### config.mk
export PLATFORM = ihp-sg13g2
export DESIGN_NAME = alu_8bit
export DESIGN_NICKNAME = d
export VERILOG_FILES = /design/src/rtl/alu_8bit.sv
export SDC_FILE = /design/constraint.sdc
export NUM_CORES = 1
export LEC_CHECK = 0
export ABC_AREA = 1
export BUFFER_PORTS_ARGS = -buffer_cell sg13g2_buf_1
export CAP_MARGIN = 20
export CORE_AREA = 30 30 130 133
export CTS_CLUSTER_DIAMETER = 200
export DETAILED_ROUTE_END_ITERATION = 8
export DIE_AREA = 0 0 160 163
export GPL_ROUTABILITY_DRIVEN = 0
export HOLD_SLACK_MARGIN = 0.1
export PLACE_DENSITY = 0.54
export SETUP_SLACK_MARGIN = 0.1
export SLEW_MARGIN = 10
export SYNTH_ARGS = -nofsm -noshare
export SYNTH_HDL_FRONTEND = slang
export SYNTH_SLANG_ARGS = --single-unit
### constraint.sdc
create_clock -name clk -period 1.45 [get_ports clk]
set_clock_uncertainty 0.1 [all_clocks]
set_input_delay 0.145 -clock clk [delete_from_list [all_inputs] [get_ports clk]]
set_output_delay 0.145 -clock clk [all_outputs]
set_load 0.005 [all_outputs]
### src/rtl/alu_8bit.sv
// alu_8bit: 8-bit registered ALU.
// A purely combinational stage computes one of 16 operations and its status
// flags from the current operands. The result and the four flags are then
// captured on every rising clock edge, so the outputs show the previous
// cycle's operation. Apart from the output registers, the block holds no state.

module alu_8bit (
    input  logic       clk,
    input  logic       rst_n,
    input  logic [7:0] a_in,
    input  logic [7:0] b_in,
    input  logic [3:0] op,
    output logic [7:0] result,
    output logic       carry,
    output logic       zero,
    output logic       negative,
    output logic       overflow
);

    // Opcode map
    localparam logic [3:0] OP_ADD  = 4'd0;
    localparam logic [3:0] OP_SUB  = 4'd1;
    localparam logic [3:0] OP_INC  = 4'd2;
    localparam logic [3:0] OP_DEC  = 4'd3;
    localparam logic [3:0] OP_AND  = 4'd4;
    localparam logic [3:0] OP_OR   = 4'd5;
    localparam logic [3:0] OP_XOR  = 4'd6;
    localparam logic [3:0] OP_NOT  = 4'd7;
    localparam logic [3:0] OP_NAND = 4'd8;
    localparam logic [3:0] OP_NOR  = 4'd9;
    localparam logic [3:0] OP_XNOR = 4'd10;
    localparam logic [3:0] OP_SHL  = 4'd11;
    localparam logic [3:0] OP_SHR  = 4'd12;
    localparam logic [3:0] OP_ROL  = 4'd13;
    localparam logic [3:0] OP_ROR  = 4'd14;
    localparam logic [3:0] OP_ASR  = 4'd15;

    // Shared arithmetic results. The 9-bit forms expose the carry or borrow in bit 8.
    logic [8:0] sum_ext;
    logic [8:0] diff_ext;
    logic [7:0] inc_val;
    logic [7:0] dec_val;

    assign sum_ext  = {1'b0, a_in} + {1'b0, b_in};
    assign diff_ext = {1'b0, a_in} - {1'b0, b_in};
    assign inc_val  = a_in + 8'd1;
    assign dec_val  = a_in - 8'd1;

    // Next-state values for the output registers
    logic [7:0] result_d;
    logic       carry_d;
    logic       overflow_d;
    logic       zero_d;
    logic       negative_d;

    // Output registers
    logic [7:0] result_q;
    logic       carry_q;
    logic       zero_q;
    logic       negative_q;
    logic       overflow_q;

    // Select the operation result and its carry and overflow for the current opcode
    always_comb begin
        result_d   = 8'h00;
        carry_d    = 1'b0;
        overflow_d = 1'b0;
        unique case (op)
            OP_ADD: begin
                result_d   = sum_ext[7:0];
                carry_d    = sum_ext[8];
                // Operands share a sign, and the sum leaves that sign.
                overflow_d = (a_in[7] == b_in[7]) && (sum_ext[7] != a_in[7]);
            end
            OP_SUB: begin
                result_d   = diff_ext[7:0];
                // Bit 8 of the extended difference is the borrow (A < B unsigned).
                carry_d    = diff_ext[8];
                overflow_d = (a_in[7] != b_in[7]) && (diff_ext[7] != a_in[7]);
            end
            OP_INC: begin
                result_d   = inc_val;
                carry_d    = (a_in == 8'hFF);
                overflow_d = (a_in == 8'h7F);
            end
            OP_DEC: begin
                result_d   = dec_val;
                carry_d    = (a_in == 8'h00);
                overflow_d = (a_in == 8'h80);
            end
            OP_AND:  result_d = a_in & b_in;
            OP_OR:   result_d = a_in | b_in;
            OP_XOR:  result_d = a_in ^ b_in;
            OP_NOT:  result_d = ~a_in;
            OP_NAND: result_d = ~(a_in & b_in);
            OP_NOR:  result_d = ~(a_in | b_in);
            OP_XNOR: result_d = ~(a_in ^ b_in);
            OP_SHL: begin
                result_d = {a_in[6:0], 1'b0};
                carry_d  = a_in[7];
            end
            OP_SHR: begin
                result_d = {1'b0, a_in[7:1]};
                carry_d  = a_in[0];
            end
            OP_ROL: begin
                result_d = {a_in[6:0], a_in[7]};
                carry_d  = a_in[7];
            end
            OP_ROR: begin
                result_d = {a_in[0], a_in[7:1]};
                carry_d  = a_in[0];
            end
            OP_ASR: begin
                result_d = {a_in[7], a_in[7:1]};
                carry_d  = a_in[0];
            end
            default: begin
                result_d   = 8'h00;
                carry_d    = 1'b0;
                overflow_d = 1'b0;
            end
        endcase
    end

    // Derive the zero and negative flags from the newly computed result
    always_comb begin
        zero_d     = (result_d == 8'h00);
        negative_d = result_d[7];
    end

    // Capture result and flags every cycle; asynchronous reset clears everything, including zero
    always_ff @(posedge clk or negedge rst_n) begin
        if (!rst_n) begin
            result_q   <= 8'h00;
            carry_q    <= 1'b0;
            zero_q     <= 1'b0;
            negative_q <= 1'b0;
            overflow_q <= 1'b0;
        end else begin
            result_q   <= result_d;
            carry_q    <= carry_d;
            zero_q     <= zero_d;
            negative_q <= negative_d;
            overflow_q <= overflow_d;
        end
    end

    assign result   = result_q;
    assign carry    = carry_q;
    assign zero     = zero_q;
    assign negative = negative_q;
    assign overflow = overflow_q;

endmodule

==> key figures <==
Status
  • Status: complete, no violations

GRT
  • Largest net degree at the start of global routing: 9
  • Overall Global Routing Usage: under 10%
  • GR Overflow Total: 0
  • Antenna violations before repair: 0
  • Vias in the first global route: 2796
  • First-pass GRT wire length: approximately 17 mm

Floorplan
  • Rows: 27
  • Area of the die: roughly 0.026 mm²
  • Die height: between 150 and 200 µm
  • I/O pins: 34
  • TAP cells: 0
  • Initial Utilization: between 30% and 40%
  • Die X: 160 µm
  • Core region area: approximately 0.010 mm²

Drt
  • DRC Markers: 0
  • Vias per std cell: between 5 and 6
  • Final WL: between 10 and 15 mm
  • DR WL/cell: roughly 20 µm
  • Vias: slightly below 3000
  • Initial DRC Count: roughly 170
  • Antenna viol nets, final: 0
  • Pre-antenna DRT Iters: 4

Logic synthesis
  • Synth Register Bits: 11
  • Post-synth top area share: 18.6%
  • Yosys top cell by area: nand2_1
  • Syn nets: between 300 and 400
  • Synth top area cells: nand2_1 (19%), dfrbpq_1 (16%), nor2_1 (9.6%)
  • Sequential-to-total area share from yosys stat: between 10% and 20%
  • Area of the mapped netlist: ~0.0034 mm²
  • Cell variety after synth: 27
  • Ys flop type: dfrbpq_1
  • Cells after Synth: between 300 and 400
  • Mean Syn Cell Area: 9.69 µm²
  • Ys Warns: 1

Timing
  • RSZ-0062 raised after global routing: yes
  • Crit share post-route: 95.4%
  • Post-route minimum period: roughly 1.4 ns
  • Setup_tns: 0 ns
  • Max Clk Rate: slightly above 700 MHz
  • Setup-failing EPs final: 0
  • Worst-margin pin slew: roughly 0.20 ns
  • Final Slew Violations: 0
  • Relative slew slack: 91.8%
  • Max-fanout violation count: 0
  • Fin. Hold Viols: 0

Clock network
  • CTS tree: done
  • CTS Buf Count: 3
  • Worst-case clock buffer depth: 2
  • H-tree Lvls: 1
  • CTS Sinks: 11
  • Clk slew on worst S/H paths: ~0.04 ns
  • Root Driver: buf_4

Flow run
  • MaxCap Viol Count: 0

Worst setup path
  • Crit path from: op[3]
  • Critical path class: in2reg
  • Worst Path Arrival: 1.33 ns
  • Worst path required time: 1.40 ns
  • Worst Path Max Fanout: 4
  • Nature of the critical path startpoint: primary input
  • Crit end category: flip-flop

Finish
  • Finished Layout Cells: 552
  • Nets: 575
  • Commonest non-fill, non-tap cell in the layout: buf_1
  • Area delta synth->final: 59.1%
  • Share of layout cells above drive strength 1: between 20% and 30%
  • Final Core Density: a little over half
  • Most frequent cells in the layout: buf_1 (168), nand2_1 (53), nand2_2 (51)
  • ANT cells: 0
  • Final instance area: ~0.0054 mm²

Hold path
  • Hold Crit Class: in2async

Placed design
  • Inst Count DP: between 500 and 600
  • Buffers on Ports: 33
  • HPWL after DPL: 9.05 mm
  • Placed inst area: between 0.004 and 0.005 mm²

Power and ir drop
  • Worst VDD drop: approximately 3600 µV
  • LEAKAGE: roughly 0.32 µW
  • PD cells: roughly 210 mW/mm²
[worst max-delay path: stages]
cell	delay [ns]
buf_16	0.06
nor2_2	0.10
inv_4	0.04
nor2_2	0.10
nand2_2	0.07
nand2_2	0.05
nand2_2	0.07
a21oi_2	0.10
nor2_2	0.05
o21ai_1	0.07
nand4_1	0.18
nor2_2	0.10
nand2_2	0.06
nor2_2	0.05
nand2_1	0.05
nor2_1	0.05
[cell usage after synthesis, drive strengths merged (3+ instances only)]
cell / instances
o21ai: 24
nor2: 49
nand4: 9
nand2: 104
buf: 3
xnor2: 4
a21oi: 16
inv: 54
a22oi: 11
nor2b: 9
xor2: 3
nand3: 28
nand2b: 8
dfrbpq: 11
a221oi: 5
nor3: 6
nor4: 3
[layer usage]
| layer | GRT usage, % | vias to the layer above | wire length (µm) |
|---|---|---|---|
| Metal1 | - | 1557 | - |
| Metal2 | 13.3 | 1262 | 5390 |
| Metal3 | 8.45 | 88 | 4690 |
| Metal4 | 0.0349 | 0 | 771 |
| Metal5 | 0 | - | 0 |
[timing repair]
action                                  in CTS  in global routing
endpoints found under the setup margin       5                  8
hold buffers                                 0                  0
hold endpoints to repair                     0                  0
setup buffers                               11                 15
gates resized for setup                     38                 68
pin swaps                                   19                 41
[logic make-up after synthesis]
kind of cell | synth area share, %
XOR/XNOR | 3.00
AND/OR/NAND/NOR | 53.6
AO/OA/AOI/OAI | 16.9
flip-flops | 15.9
buffers and inverters | 10.6
[registers in the layout, indices dropped and copies added, names as in the netlist]
register  count
negative      1
overflow      1
carry         1
result        7
zero          1
[per-stage QoR]
stage	hold slack (ns)	setup slack [ns]	power, µW
after floorplan	0.142	0.0540	689
after global placement	0.272	-0.150	887
after detailed placement	0.272	-0.184	894
after CTS	0.103	0.0693	1070
after global routing	0.118	-0.0207	1190
final	0.101	0.0661	1120
[cell type report]
class                           instances  area, µm²
Fill cell                             651       4750
Multi-Input combinational cell        282       2730
Clock buffer                            3       43.5
Inverter                               54        339
Timing Repair Buffer                  201       1740
Clock inverter                          1       5.44
Sequential cell                        11        539
[worst paths after layout]
kind | cells after the start | endpoint
hold / removal | 1 | result[0]$_DFF_PN0_
min in group clk | 6 | overflow$_DFF_PN0_
max in group asynchronous | 2 | carry$_DFF_PN0_
setup / recovery | 16 | zero$_DFF_PN0_
[power by group]
part,internal [µW],switching [µW]
combinational,243,286
sequential,453,4.72
clock,77.9,58.8
total,773,349
(Power assumes the default switching activity.)
